$ cat src/rtl/dmc_pkg.sv
// Shared definitions for the data-memory copier: FSM state encoding, bus byte masks, word size.
package dmc_pkg;

  typedef enum logic [2:0] {
    ST_IDLE,
    ST_RD_REQ,
    ST_RD_WAIT,
    ST_WR_REQ,
    ST_WR_WAIT,
    ST_FINISH
  } dmc_state_t;

  localparam logic [3:0] MASK_WORD  = 4'b1111;
  localparam logic [3:0] MASK_NONE  = 4'b0000;
  localparam int         WORD_BYTES = 4;

  function automatic logic addr_aligned(input logic [1:0] lsbs);
    return lsbs == 2'b00;
  endfunction

endpackage

$ cat src/rtl/data_mem_copier.sv
// Word-by-word memory copier acting as a requester on the data-memory bus (read, then write, per word).
// Optional running checksum of copied words: define DATA_MEM_COPIER_CHECKSUM_EN.
module data_mem_copier
  import dmc_pkg::*;
#(
  parameter int CNT_W  = 16,
  parameter int ADDR_W = 32
) (
  input  logic              clk,
  input  logic              rst_n,
  input  logic              start,
  input  logic [ADDR_W-1:0] src_addr,
  input  logic [ADDR_W-1:0] dst_addr,
  input  logic [CNT_W-1:0]  word_count,
  input  logic              bus_gnt,
  output logic              busy,
  output logic              done,
  output logic              err,
  output logic [31:0]       checksum,
  output logic [ADDR_W-1:0] mem_addr,
  output logic [31:0]       mem_wr_data,
  output logic              mem_memwrite,
  output logic              mem_memread,
  output logic [3:0]        mem_sign_mask,
  input  logic [31:0]       mem_read_data,
  input  logic              mem_clk_stall
);

  localparam logic [ADDR_W-1:0] ADDR_STEP = ADDR_W'(WORD_BYTES);

  dmc_state_t        state_reg, state_next;
  logic [ADDR_W-1:0] src_reg, src_next;
  logic [ADDR_W-1:0] dst_reg, dst_next;
  logic [ADDR_W-1:0] addr_reg, addr_next;
  logic [CNT_W-1:0]  remaining_reg, remaining_next;
  logic [31:0]       data_reg, data_next;
  logic [31:0]       wr_data_reg, wr_data_next;
  logic [3:0]        mask_reg, mask_next;
  logic              busy_reg, busy_next;
  logic              done_reg, done_next;
  logic              err_reg, err_next;
  logic              rd_reg, rd_next;
  logic              wr_reg, wr_next;

`ifdef DATA_MEM_COPIER_CHECKSUM_EN
  logic [31:0]       checksum_reg, checksum_next;
  assign checksum = checksum_reg;
`else
  assign checksum = 32'h0;
`endif

  assign busy          = busy_reg;
  assign done          = done_reg;
  assign err           = err_reg;
  assign mem_addr      = addr_reg;
  assign mem_wr_data   = wr_data_reg;
  assign mem_memwrite  = wr_reg;
  assign mem_memread   = rd_reg;
  assign mem_sign_mask = mask_reg;

  // All bus outputs are registered: each is set on the edge that leaves the requesting state.
  always_comb begin
    state_next     = state_reg;
    src_next       = src_reg;
    dst_next       = dst_reg;
    addr_next      = addr_reg;
    remaining_next = remaining_reg;
    data_next      = data_reg;
    wr_data_next   = wr_data_reg;
    mask_next      = mask_reg;
    busy_next      = busy_reg;
    done_next      = 1'b0;
    err_next       = 1'b0;
    rd_next        = rd_reg;
    wr_next        = wr_reg;
`ifdef DATA_MEM_COPIER_CHECKSUM_EN
    checksum_next  = checksum_reg;
`endif
    case (state_reg)
      ST_IDLE: begin
        if (start) begin
          if (!(addr_aligned(src_addr[1:0]) && addr_aligned(dst_addr[1:0]))) begin
            err_next = 1'b1;
          end else begin
`ifdef DATA_MEM_COPIER_CHECKSUM_EN
            checksum_next = 32'h0;
`endif
            if (word_count == '0) begin
              state_next = ST_FINISH;
            end else begin
              src_next       = src_addr;
              dst_next       = dst_addr;
              remaining_next = word_count;
              busy_next      = 1'b1;
              state_next     = ST_RD_REQ;
            end
          end
        end
      end
      ST_RD_REQ: begin
        if (bus_gnt) begin
          rd_next    = 1'b1;
          addr_next  = src_reg;
          mask_next  = MASK_WORD;
          state_next = ST_RD_WAIT;
        end
      end
      ST_RD_WAIT: begin
        if (!mem_clk_stall) begin
          data_next  = mem_read_data;
          rd_next    = 1'b0;
          mask_next  = MASK_NONE;
          state_next = ST_WR_REQ;
`ifdef DATA_MEM_COPIER_CHECKSUM_EN
          checksum_next = checksum_reg + mem_read_data;
`endif
        end
      end
      ST_WR_REQ: begin
        // Grant is only arbitrated before the read; the write follows unconditionally.
        wr_next      = 1'b1;
        addr_next    = dst_reg;
        wr_data_next = data_reg;
        mask_next    = MASK_WORD;
        state_next   = ST_WR_WAIT;
      end
      ST_WR_WAIT: begin
        if (!mem_clk_stall) begin
          wr_next        = 1'b0;
          mask_next      = MASK_NONE;
          src_next       = src_reg + ADDR_STEP;
          dst_next       = dst_reg + ADDR_STEP;
          remaining_next = remaining_reg - CNT_W'(1);
          state_next     = (remaining_reg == CNT_W'(1)) ? ST_FINISH : ST_RD_REQ;
        end
      end
      ST_FINISH: begin
        done_next  = 1'b1;
        busy_next  = 1'b0;
        state_next = ST_IDLE;
      end
      default: begin
        state_next = ST_IDLE;
      end
    endcase
  end

  always_ff @(posedge clk) begin
    if (!rst_n) begin
      state_reg     <= ST_IDLE;
      src_reg       <= '0;
      dst_reg       <= '0;
      addr_reg      <= '0;
      remaining_reg <= '0;
      data_reg      <= '0;
      wr_data_reg   <= '0;
      mask_reg      <= MASK_NONE;
      busy_reg      <= 1'b0;
      done_reg      <= 1'b0;
      err_reg       <= 1'b0;
      rd_reg        <= 1'b0;
      wr_reg        <= 1'b0;
`ifdef DATA_MEM_COPIER_CHECKSUM_EN
      checksum_reg  <= 32'h0;
`endif
    end else begin
      state_reg     <= state_next;
      src_reg       <= src_next;
      dst_reg       <= dst_next;
      addr_reg      <= addr_next;
      remaining_reg <= remaining_next;
      data_reg      <= data_next;
      wr_data_reg   <= wr_data_next;
      mask_reg      <= mask_next;
      busy_reg      <= busy_next;
      done_reg      <= done_next;
      err_reg       <= err_next;
      rd_reg        <= rd_next;
      wr_reg        <= wr_next;
`ifdef DATA_MEM_COPIER_CHECKSUM_EN
      checksum_reg  <= checksum_next;
`endif
    end
  end

endmodule

$ cat config.mk
export PLATFORM = asap7
export DESIGN_NAME = data_mem_copier
export DESIGN_NICKNAME = d
export VERILOG_FILES = /design/src/rtl/dmc_pkg.sv /design/src/rtl/data_mem_copier.sv
export SDC_FILE = /design/constraint.sdc
export NUM_CORES = 1
export LEC_CHECK = 0
export ABC_AREA = 1
export BUFFER_PORTS_ARGS = -buffer_cell BUFx2_ASAP7_75t_R
export CAP_MARGIN = 15
export CORE_UTILIZATION = 34
export CORNER = BC
export DETAILED_ROUTE_END_ITERATION = 16
export HOLD_SLACK_MARGIN = 5.0
export PLACE_DENSITY_LB_ADDON = 0.08
export SLEW_MARGIN = 20
export SYNTH_ARGS = -nofsm -noshare
export SYNTH_HDL_FRONTEND = slang
export SYNTH_SLANG_ARGS = --single-unit
$ cat constraint.sdc
# times in ps, capacitances in fF
create_clock -name clk -period 200 [get_ports clk]
set_input_delay 10 -clock clk [delete_from_list [all_inputs] [get_ports clk]]
set_output_delay 10 -clock clk [all_outputs]
set_load 2 [all_outputs]
After elaboration in Yosys (flattened, before gate mapping)
Cells that the tools add are included.

word-level totals
  register bits after elaboration = 188
  input bits = 117
  word-level logic and storage cells = 89

operators by class
  add/subtract/negate cells = 3
  eq/ne operators = 13
  multiplexer cells = 38
  bitwise gates (word level) = 1
  reductions and logical operators = 21

operators by type and width
  kind                                                   count
  2-to-1 mux 32 bit                                      9
  case mux 32 bit (2 select lines)                       3
  adder 32 x 3 -> 32 bit (second input constant)         2
  2-to-1 mux 16 bit                                      4
  case mux 16 bit (2 select lines)                       1
  2-to-1 mux 3 bit                                       7
  equality test 16 x 1 -> 1 bit (second input constant)  1
  logical NOT 16 bit                                     1
  subtractor 16 x 1 -> 16 bit (second input constant)    1
  case mux 3 bit (5 select lines)                        1
  != test 2 bit (second input constant)                  7
  case mux 4 bit (3 select lines)                        1
  AND reduction 5 bit                                    2
  nonzero test 2 bit                                     5
  AND reduction 3 bit                                    3
  2-to-1 mux 4 bit                                       2
  2-to-1 mux 1 bit                                       7
  equality test 3 x 2 -> 1 bit (second input constant)   2
  equality test 3 bit (second input constant)            2
  case mux 1 bit (2 select lines)                        3
  AND reduction 2 bit                                    3
  logical NOT 2 bit                                      2
  AND reduction 4 bit                                    1
  equality test 3 x 1 -> 1 bit (second input constant)   1
  other kinds (5)                                        5

Logic depth before layout (Yosys ltp)
Gate-level depths: netlist (run 1).

  depth in word-level cells = 5
  gate-level depth with buffers = 10
  depth with buffers taken out = 9

Worst setup path after synthesis (run 1)
OpenSTA, ideal clock, no wires.

  path type = reg-to-reg
  start point = reg state_reg[0]
  end point = reg wr_reg, in the netlist mem_memwrite
  setup time = 14.1 ps
  arrival time = 184.2 ps
  slack = 1.8 ps
  cell stages (with the launch flop) = 9
  path through = DFFHQNx1 -> AND2x2 -> NAND2x2 -> INVx2 -> BUFx3 -> BUFx4f -> BUFx4f -> AO21x1 -> AOI21x1

between the ends
  longest elaborated chain between the ends = 3
  elaborated cells between the ends (all ways) = 6
  those cells by class = eq/ne (3); mux (1); reduce/logical (2)

ends and longest elaborated chain
  element                                                                      line                    text
  start, declared                                                              data_mem_copier.sv:31   dmc_state_t state_reg, state_next;
  start signal, assigned                                                       data_mem_copier.sv:167  state_reg <= state_next;
  equality test 3 bit / equality test 3 x 2 -> 1 bit (equally long branches)   data_mem_copier.sv:79   case (state_reg)
  != test 2 bit (no source line) / nonzero test 2 bit (equally long branches)  --
  AND reduction 2 bit (no source line)                                         --
  end signal, assigned                                                         data_mem_copier.sv:179  wr_reg <= wr_next;
  end, declared                                                                data_mem_copier.sv:43   logic wr_reg, wr_next;

Parallel ways exist; a longest one is shown, timed or not.
A chain may end at the register's enable or synchronous reset.

Worst setup path after layout (run 1)
  start point = reg state_reg[2]
  end point = reg dst_reg[14]

between the ends
  longest elaborated chain between the ends = 3
  elaborated cells between the ends (all ways) = 9
  those cells by class = eq/ne (5); mux (1); reduce/logical (3)

ends and longest elaborated chain
  element                                                                      line                    text
  equality test 3 bit / logical NOT 3 bit (equally long branches)              data_mem_copier.sv:79
  != test 2 bit (no source line) / nonzero test 2 bit (equally long branches)  --
  AND reduction 5 bit (no source line)                                         --
  end signal, assigned                                                         data_mem_copier.sv:169  dst_reg <= dst_next;
  end, declared                                                                data_mem_copier.sv:33   logic [ADDR_W-1:0] dst_reg, dst_next;

Parallel ways exist; a longest one is shown, timed or not.

==> results of run 1 <==
==> worst max-delay path by stage <==
stage | from | endpoint | slack (ps) | cells after the start
2_1_floorplan | state_reg[0] | mem_memwrite | 2 | 8
3_3_place_gp | state_reg[0] | dst_reg[10] | -5 | 8
3_5_place_dp | state_reg[0] | dst_reg[9] | -6 | 8
4_1_cts | state_reg[2] | dst_reg[20] | -5 | 9
5_1_grt | state_reg[1] | dst_reg[28] | -12 | 9
6_report | state_reg[2] | dst_reg[14] | -7 | 8
==> power by group through the flow <==
| stage | combinational (mW) | sequential (mW) | clock [mW] |
|---|---|---|---|
| 2_1_floorplan | 0.508 | 1.59 | 0 |
| 6_report | 0.848 | 1.55 | 1.59 |
| 3_5_place_dp | 0.672 | 1.59 | 0 |
| 3_3_place_gp | 0.672 | 1.59 | 0 |
| 4_1_cts | 0.830 | 1.55 | 1.61 |
| 5_1_grt | 0.889 | 1.55 | 1.66 |
==> tightest hold or removal path, stage by stage <==
cell     delay [ps]
BUFx2            10
BUFx2            12
BUFx2            12
NOR2x1            9
NOR3x1           11
NAND2x1           9
AOI21x1           7
==> metal layers <==
| metal | vias up | global-route usage (%) | part of all wire [%] | wire [µm] |
|---|---|---|---|---|
| M7 | - | 0 | 0 | 0 |
| M6 | 0 | 0 | 0 | 0 |
| M5 | 2 | 2.54 | 2.9 | 138 |
| M4 | 135 | 2.65 | 5.6 | 267 |
| M3 | 510 | 20.1 | 50 | 2390 |
| M2 | 7529 | 21.2 | 42 | 1990 |
| M1 | 5908 | - | - | - |
==> timing repair <==
action                     4_1_cts  5_1_grt
gates cloned                     1        3
resized for setup               25       27
hold buffers                   340        0
setup endpoints to repair       65      112
hold endpoints to repair       122        0
pin swaps                       14       24
setup buffers                    9        7
==> cell type report <==
cell class | instances | share of cell area, %
well taps | 166 | 2.03
clock buffers | 18 | 2.28
repair buffers | 673 | 23.2
flip-flops and latches | 185 | 22.7
tie cells | 32 | 0.588
multi-input cells | 981 | 44.0
inverters | 202 | 3.75
clock inverters | 13 | 1.40
==> placed cells by master (no fill, tap or decap), types with 3 or more instances in the layout <==
cell | Yosys | final
BUFx12f | 0 | 9
DFFHQNx1 | 185 | 183
NOR2x2 | 3 | 6
AND3x1 | 21 | 21
XNOR2x2 | 6 | 6
BUFx6f | 1 | 36
INVx2 | 3 | 3
NAND2x2 | 4 | 28
TIELOx1 | 1 | 32
OA21x2 | 48 | 48
NOR3x1 | 40 | 40
AND4x1 | 5 | 5
INVx1 | 199 | 197
CKINVDCx6p67 | 0 | 3
AO22x1 | 4 | 4
AOI221x1 | 32 | 32
BUFx16f | 0 | 16
XOR2x2 | 21 | 21
AOI21x1 | 90 | 90
OAI21x1 | 62 | 62
BUFx3 | 13 | 96
AO21x1 | 50 | 50
NAND3x1 | 4 | 4
AOI211x1 | 3 | 3
OA211x2 | 69 | 69
NOR2x1 | 208 | 205
AND2x2 | 49 | 48
BUFx2 | 101 | 529
NAND2x1 | 256 | 232
==> cell families (layout without fill, tap and decap cells) <==
logic type | count (synthesis) | in the layout
other | 1 | 32
flip-flops | 185 | 185
XOR/XNOR | 27 | 27
AO/OA/AOI/OAI | 359 | 359
buffers and inverters | 321 | 906
AND/OR/NAND/NOR | 595 | 595
==> metrics by stage <==
| stage | util, % | hold WS, ps | total power [mW] | setup TNS [ps] |
|---|---|---|---|---|
| floorplan | - | 10.7 | 2.10 | 0 |
| global placement | 39.4 | 24.7 | 2.26 | -109 |
| detailed placement | 39.4 | 25.2 | 2.26 | -171 |
| CTS | 46.4 | 5.05 | 3.99 | -67.4 |
| global route | 47.0 | 6.92 | 4.10 | -529 |
| finish | 47.0 | 8.09 | 3.98 | -100 |
==> summary.txt, run 1 <==
Placed Instances: 1879
Boundary pin count: 222
Die W: 24.7 µm
Detail Placement HPWL: 3.57 mm
Starting Density: 34.5%
Status: finished with violations
Hold depth: 7
Final max-slew violation count: 0
Main synth FF type: DFFHQNx1
Cell area after placement: 200 µm²
RSZ-0062 raised after global routing: true
Max FO, Critical Path: 9
RR Startpoint: state_reg[2]
Pwr Density: 16700 nW/µm²
Post-synthesis xor/xnor area fraction: 2.47%
Crit path DAT: 254 ps
Sw power: 1.22 mW
Antenna-violating nets left: 0
CTS tree: built
H-tree Lvls: 4
Layout Skew: 7.16 ps
Via count: 14100
Slew @ Worst Pin: 85.7 ps
Cells after Synth: 1488
CP Launch Type: flop
CP Cell Sequence: AND3x4, OAI21x1, BUFx6f, OAI21x1, NOR2x2, BUFx6f, OAI21x1, AOI21x1
Yosys reg bits: 185
Area of the multi-input gates: 105 µm²
Internal power: 2.76 mW
Post-synth top area cell: DFFHQNx1
Final wirelength: 4.78 mm
First-pass GRT wire length: 7.32 mm
Final instance area: 238 µm²
Simple-gate share of the synthesized area: 32.0%
Final period util: 103%
Setup violators final: 35
Area taken by flip-flops and latches: 54.0 µm²
Die area: 610 µm²
Worst setup EP type: flop
Register clock-pin slew on the reported worst setup and hold paths: 12 ps
Largest family of logic cells by synthesized area: simple AND/OR/NAND/NOR gates
Slew Limit Headroom: 73.2%
Yosys top cell area share: 30.8%
CTS buffer count: 17
Mapped cell area: 175 µm²
Worst-Skew Late Latency: 65 ps
Critical path type: reg2reg
Root buffer cell: BUFx8
RR Endpoint: dst_reg[14]
DRC: 0
Fraction of registers with async set or reset after synthesis: 0%
Complex-gate fraction of the synthesized area: 24.4%
Sw Share: 30.7%
Failing checks: negative setup slack
Sequential share of power: 38.8%
Lkg Pwr: 161 nW
PortBufs: 189
CTS Sinks: 185
Syn avg cell area: 0.118 µm²
Post-synth cell types: 32
Fmax: 4830 MHz
Crit-path most repeated cell: OAI21x1
Worst hold path type: in2reg
Max-Cap Viols: 0
Diodes inserted: 0
# fillers: 2779
Clock power frac: 39.9%
Buffer and inverter count on the worst path: 2
Nets: 2209
Most frequent cell after synthesis: NAND2x1
DRT iter0 DRCs: 175
Largest net degree at the start of global routing: 58
Fraction of layout cells with a size suffix above 1: 44.7%
Worst r2r path cells: 8
R2r setup slk: -7 ps
Crit-path leading delay family: simple AND/OR/NAND/NOR gates
Final critical-path required period: 207 ps
Vias in the first global route: 14000
Routability cong.: 0.573
Hold path start: dst_addr[23]
Logic pwr share: 21.3%
CTS Buffer Depth: 2
DR WL/cell: 2.11 µm
Layout overhead on the synthesized area: 35.9%
# rows: 83
Synth warn: 1
Max stage delay on crit path: 47 ps
Die Y: 24.7 µm
GRT Resource Usage Total: 9.56%
Final worst setup slack: -6.83 ps
Hold Path End: dst_reg[23]
Vias per cell: 6.20
Fin. Hold Viols: 0
First-pass iteration count of the detailed router: 4
Adder-cell share of the synthesized area: 0%
Post-synthesis sequential area ratio: 30.8%
Grt ovf: 0
Non-filler instance count after layout: 2270
Top post-synthesis cells by count: NAND2x1 (256), NOR2x1 (208), INVx1 (199), DFFHQNx1 (185), BUFx2 (101)
Core area: 507 µm²
Area contributors post-synth: DFFHQNx1 (31%), NAND2x1 (13%), NOR2x1 (10%)
CP max stage cell: DFFHQNx1
WP data required: 247 ps
Pre-CTS WS: -6.21 ps
Peak supply drop: 6.61 mV
No activity file was read; power rests on OpenSTA's default activity.
==> run 2, diff against run 1 <==
--- a/config.mk
+++ b/config.mk
@@ -17,3 +17,4 @@
 export SYNTH_ARGS = -nofsm -noshare
 export SYNTH_HDL_FRONTEND = slang
 export SYNTH_SLANG_ARGS = --single-unit
+export TNS_END_PERCENT = 10
==> summary.txt, run 2 (synthesis gave the netlist of run 1 again) <==
Lkg Pwr: 158 nW
Fraction of layout cells with a size suffix above 1: 43.9%
Layout Skew: 6.99 ps
Slew Limit Headroom: 73.1%
Final core occ: 46.5%
Final max-slew violation count: 0
Detail Placement HPWL: 3.57 mm
Pwr Density: 16800 nW/µm²
First-pass GRT wire length: 7.33 mm
Critical path type: reg2reg
Total Power: 3.96 mW
# rows: 83
Peak supply drop: 6.61 mV
Vias per cell: 6.23
Layout overhead on the synthesized area: 34.7%
Non-filler instance count after layout: 2262
Sequential share of power: 39.1%
Nets: 2201
Vias in the first global route: 14000
H-tree Lvls: 4
Slew @ Worst Pin: 86.0 ps
Internal power: 2.75 mW
PortBufs: 189
First-pass iteration count of the detailed router: 4
CTS Sinks: 185
Failing checks: negative setup slack
CP Cell Sequence: AND3x4, OAI21x1, BUFx6f, OAI21x1, NOR2x2, BUFx6f, BUFx3, AOI21x1
Starting Density: 34.5%
Worst-Skew Late Latency: 65 ps
Commonest non-fill, non-tap cell in the layout: BUFx2
Core area: 507 µm²
DRT iter0 DRCs: 166
Grt ovf: 0
Die Y: 24.7 µm
Via count: 14100
CTS tree: built
R2r setup slk: -4 ps
Die area: 610 µm²
CP max stage cell: DFFHQNx1
Sw power: 1.21 mW
Diodes inserted: 0
Max-Cap Viols: 0
Fin Hold WS: 8.31 ps
Setup violators final: 29
Fin. Hold Viols: 0
Pre-CTS WS: -6.21 ps
WP data required: 253 ps
Clock power frac: 40.1%
Antenna-violating nets left: 0
Max FO, Critical Path: 13
Worst hold path type: in2reg
DRC: 0
Largest net degree at the start of global routing: 58
Crit-path leading delay family: buffers and inverters
Buffer and inverter count on the worst path: 3
DR WL/cell: 2.10 µm
Final critical-path required period: 204 ps
Most frequent cells in the layout: BUFx2 (530), NAND2x1 (243), NOR2x1 (206)
M4 WL: 280 µm
Routed wl M3: 2.38 mm
CP Launch Type: flop
Final worst setup slack: -4.17 ps
Logic pwr share: 20.9%
Boundary pin count: 222
Max stage delay on crit path: 48 ps
CTS buffer count: 17
Routability cong.: 0.573
Fmax: 4900 MHz
RSZ-0062 raised after global routing: true
Die W: 24.7 µm
Wl on M2: 1.95 mm
CTS Buffer Depth: 2
Final period util: 102%
Root buffer cell: BUFx8
Crit path DAT: 257 ps
Sw Share: 30.6%
GRT Resource Usage Total: 9.59%
Status: finished with violations
Placed Instances: 1879
Worst setup EP type: flop
Register clock-pin slew on the reported worst setup and hold paths: 15 ps
Final wirelength: 4.75 mm
==> run 2: cell types whose count changed in the layout (fill, tap and decap cells not counted), moves of 2 or more <==
cell,change
BUFx12f,-3
BUFx3,-4
INVx2,-2
NAND2x1,+11
NAND2x2,-11
==> run 2: metal layers <==
| layer | vias up | share of wire, % | track usage [%] |
|---|---|---|---|
| M7 | - | 0 | 0 |
| M6 | 0 | 0 | 0 |
| M5 | 2 | 2.9 | 2.55 |
| M4 | 135 | 5.9 | 2.70 |
| M3 | 533 | 50 | 20.2 |
| M2 | 7537 | 41 | 21.1 |
| M1 | 5892 | - | - |
==> run 2: layout make-up <==
type	count	area, µm²
clock buffers	18	5.42
well taps	166	4.84
multi-input cells	981	104
repair buffers	665	53.9
clock inverters	13	3.32
fillers	2780	271
flip-flops and latches	185	54.0
tie cells	32	1.40
inverters	202	8.94
==> run 2: repair_timing <==
item / CTS / global route
pin swaps: 11 / 9
gates resized for setup: 19 / 12
endpoints found under the hold margin: 122 / 0
hold buffers: 341 / 0
setup buffers: 7 / 3
gates cloned: 1 / 0
endpoints found under the setup margin: 65 / 114
==> run 2: through the flow <==
| stage | TNS, ps | instance area [µm²] |
|---|---|---|
| floorplan | 0 | 177 |
| finish | -38.9 | 236 |
| CTS | -47.9 | 235 |
| global placement | -109 | 200 |
| detailed placement | -171 | 200 |
| global route | -444 | 236 |
==> run 2: power by group through the flow <==
stage / clock, mW / combinational [mW] / sequential, mW
4_1_cts: 1.61 / 0.825 / 1.55
6_report: 1.59 / 0.826 / 1.55
2_1_floorplan: 0 / 0.508 / 1.59
3_3_place_gp: 0 / 0.672 / 1.59
5_1_grt: 1.66 / 0.867 / 1.55
3_5_place_dp: 0 / 0.672 / 1.59
==> run 2: tightest hold or removal path, delay by kind of cell <==
family,cells,cell delay [ps]
simple gates,3,27
compound gates,1,12
buf+inv,3,34
==> run 2: worst paths after layout <==
kind                              startpoint               end  cells past startpoint
worst min register to register  mem_addr[19]      mem_addr[19]                      1
worst max-delay path            state_reg[1]  remaining_reg[9]                      8
worst min-delay path             src_addr[8]        src_reg[8]                      7
worst max register to register  state_reg[1]  remaining_reg[9]                      8
==> run 3, diff against run 2 <==
--- a/config.mk
+++ b/config.mk
@@ -17,4 +17,4 @@
 export SYNTH_ARGS = -nofsm -noshare
 export SYNTH_HDL_FRONTEND = slang
 export SYNTH_SLANG_ARGS = --single-unit
-export TNS_END_PERCENT = 10
+export TNS_END_PERCENT = 1
==> summary.txt, run 3 (synthesis gave the netlist of run 1 again) <==
WP data required: 251 ps
# fillers: 2756
Total Power: 3.94 mW
Fin. Hold Viols: 0
Vias per cell: 6.23
Non-filler instance count after layout: 2251
PortBufs: 189
Routed wl M3: 2.35 mm
GRT Resource Usage Total: 9.52%
Routability cong.: 0.573
Fin Hold WS: 7.94 ps
Area of the multi-input gates: 104 µm²
Layout overhead on the synthesized area: 33.4%
Slew Limit Headroom: 72.6%
Detail Placement HPWL: 3.57 mm
Boundary pin count: 222
Sequential share of power: 39.3%
Sw Share: 30.6%
Die Y: 24.7 µm
CTS Sinks: 185
Clock power frac: 40.3%
Sw power: 1.21 mW
Critical path type: reg2reg
Internal power: 2.73 mW
Status: finished with violations
Largest net degree at the start of global routing: 58
Final wirelength: 4.71 mm
Die area: 610 µm²
Starting Density: 34.5%
RSZ-0062 raised after global routing: true
Final worst setup slack: -4.20 ps
Peak supply drop: 6.65 mV
Worst hold path type: in2reg
Placed Instances: 1879
Fraction of layout cells with a size suffix above 1: 43.1%
CTS Buffer Depth: 2
Final TNS setup: -70.8 ps
First-pass GRT wire length: 7.28 mm
Antenna-violating nets left: 0
First-pass iteration count of the detailed router: 4
Final critical-path required period: 204 ps
Crit path DAT: 255 ps
Core area: 507 µm²
CTS tree: built
DRT iter0 DRCs: 168
Final instance area: 234 µm²
Failing checks: negative setup slack
Diodes inserted: 0
Via count: 14000
Cell area after placement: 200 µm²
Lkg Pwr: 154 nW
Worst-Skew Late Latency: 65 ps
Final period util: 102%
M4 WL: 269 µm
Final core occ: 46.1%
Commonest non-fill, non-tap cell in the layout: BUFx2
# rows: 83
Most frequent cells in the layout: BUFx2 (530), NAND2x1 (253), NOR2x1 (207)
Worst setup EP type: flop
Area taken by flip-flops and latches: 54.0 µm²
Vias in the first global route: 13900
Max-Cap Viols: 0
Grt ovf: 0
Nets: 2190
Root buffer cell: BUFx8
Fmax: 4900 MHz
Pre-CTS WS: -6.21 ps
CP Launch Type: flop
Max FO, Critical Path: 14
Logic pwr share: 20.4%
Register clock-pin slew on the reported worst setup and hold paths: 12 ps
Wl on M2: 1.95 mm
DRC: 0
Final max-slew violation count: 0
Die W: 24.7 µm
Pwr Density: 16900 nW/µm²
DR WL/cell: 2.09 µm
Layout Skew: 7.08 ps
R2r setup slk: -4 ps
H-tree Lvls: 4
Total setup buffers inserted after CTS: 0
Slew @ Worst Pin: 87.7 ps
Setup violators final: 34
CTS buffer count: 17
## run 3: cell types whose count changed in the layout (fill, tap and decap cells not counted), moves of 2 or more
| cell | previous run | this run |
|---|---|---|
| BUFx6f | 36 | 39 |
| INVx2 | 1 | 3 |
| NAND2x2 | 17 | 7 |
| BUFx3 | 92 | 83 |
| NAND2x1 | 243 | 253 |
| BUFx12f | 6 | 1 |
## run 3: area by class of cell
class / instances / share of cell area [%]
multi-input combinational: 981 / 44.3
sequential: 185 / 23.1
timing repair buffer: 654 / 22.4
inverter: 202 / 3.82
clock buffer: 18 / 2.32
tap: 166 / 2.07
clock inverter: 13 / 1.42
tie: 32 / 0.599
## run 3: metal layers
layer,global-route usage [%],up-vias
M7,0,-
M6,0,0
M5,2.55,2
M4,2.62,137
M3,20.0,508
M2,21.0,7513
M1,-,5870
## run 3: path summary, 6_finish.rpt
path,from,to,cells after the start
worst max-delay path,state_reg[0],src_reg[28],8
worst min-delay path,rst_n,done,4
worst max register to register,state_reg[0],src_reg[28],8
worst min register to register,mem_addr[19],mem_addr[19],1
## run 3: repair_timing
item / 4_1_cts / 5_1_grt
endpoints found under the setup margin: 65 / 102
pin swaps: 7 / 12
hold buffers: 341 / 0
gates resized for setup: 7 / 3
endpoints found under the hold margin: 122 / 0
## run 3: worst max-delay path, stage by stage, from the launching register on
cell and delay [ps]:
DFFHQNx2 52, AND3x4 28, OAI21x1 9, BUFx6f 16, OAI21x1 18, BUFx6f 23
NOR3x1 17, NAND2x1 9, AOI21x1 9
## run 3: power by group through the flow
stage / clock network (mW) / registers [mW] / logic, mW
2_1_floorplan: 0 / 1.59 / 0.508
3_3_place_gp: 0 / 1.59 / 0.672
3_5_place_dp: 0 / 1.59 / 0.672
4_1_cts: 1.61 / 1.55 / 0.808
5_1_grt: 1.66 / 1.55 / 0.845
6_report: 1.59 / 1.55 / 0.805
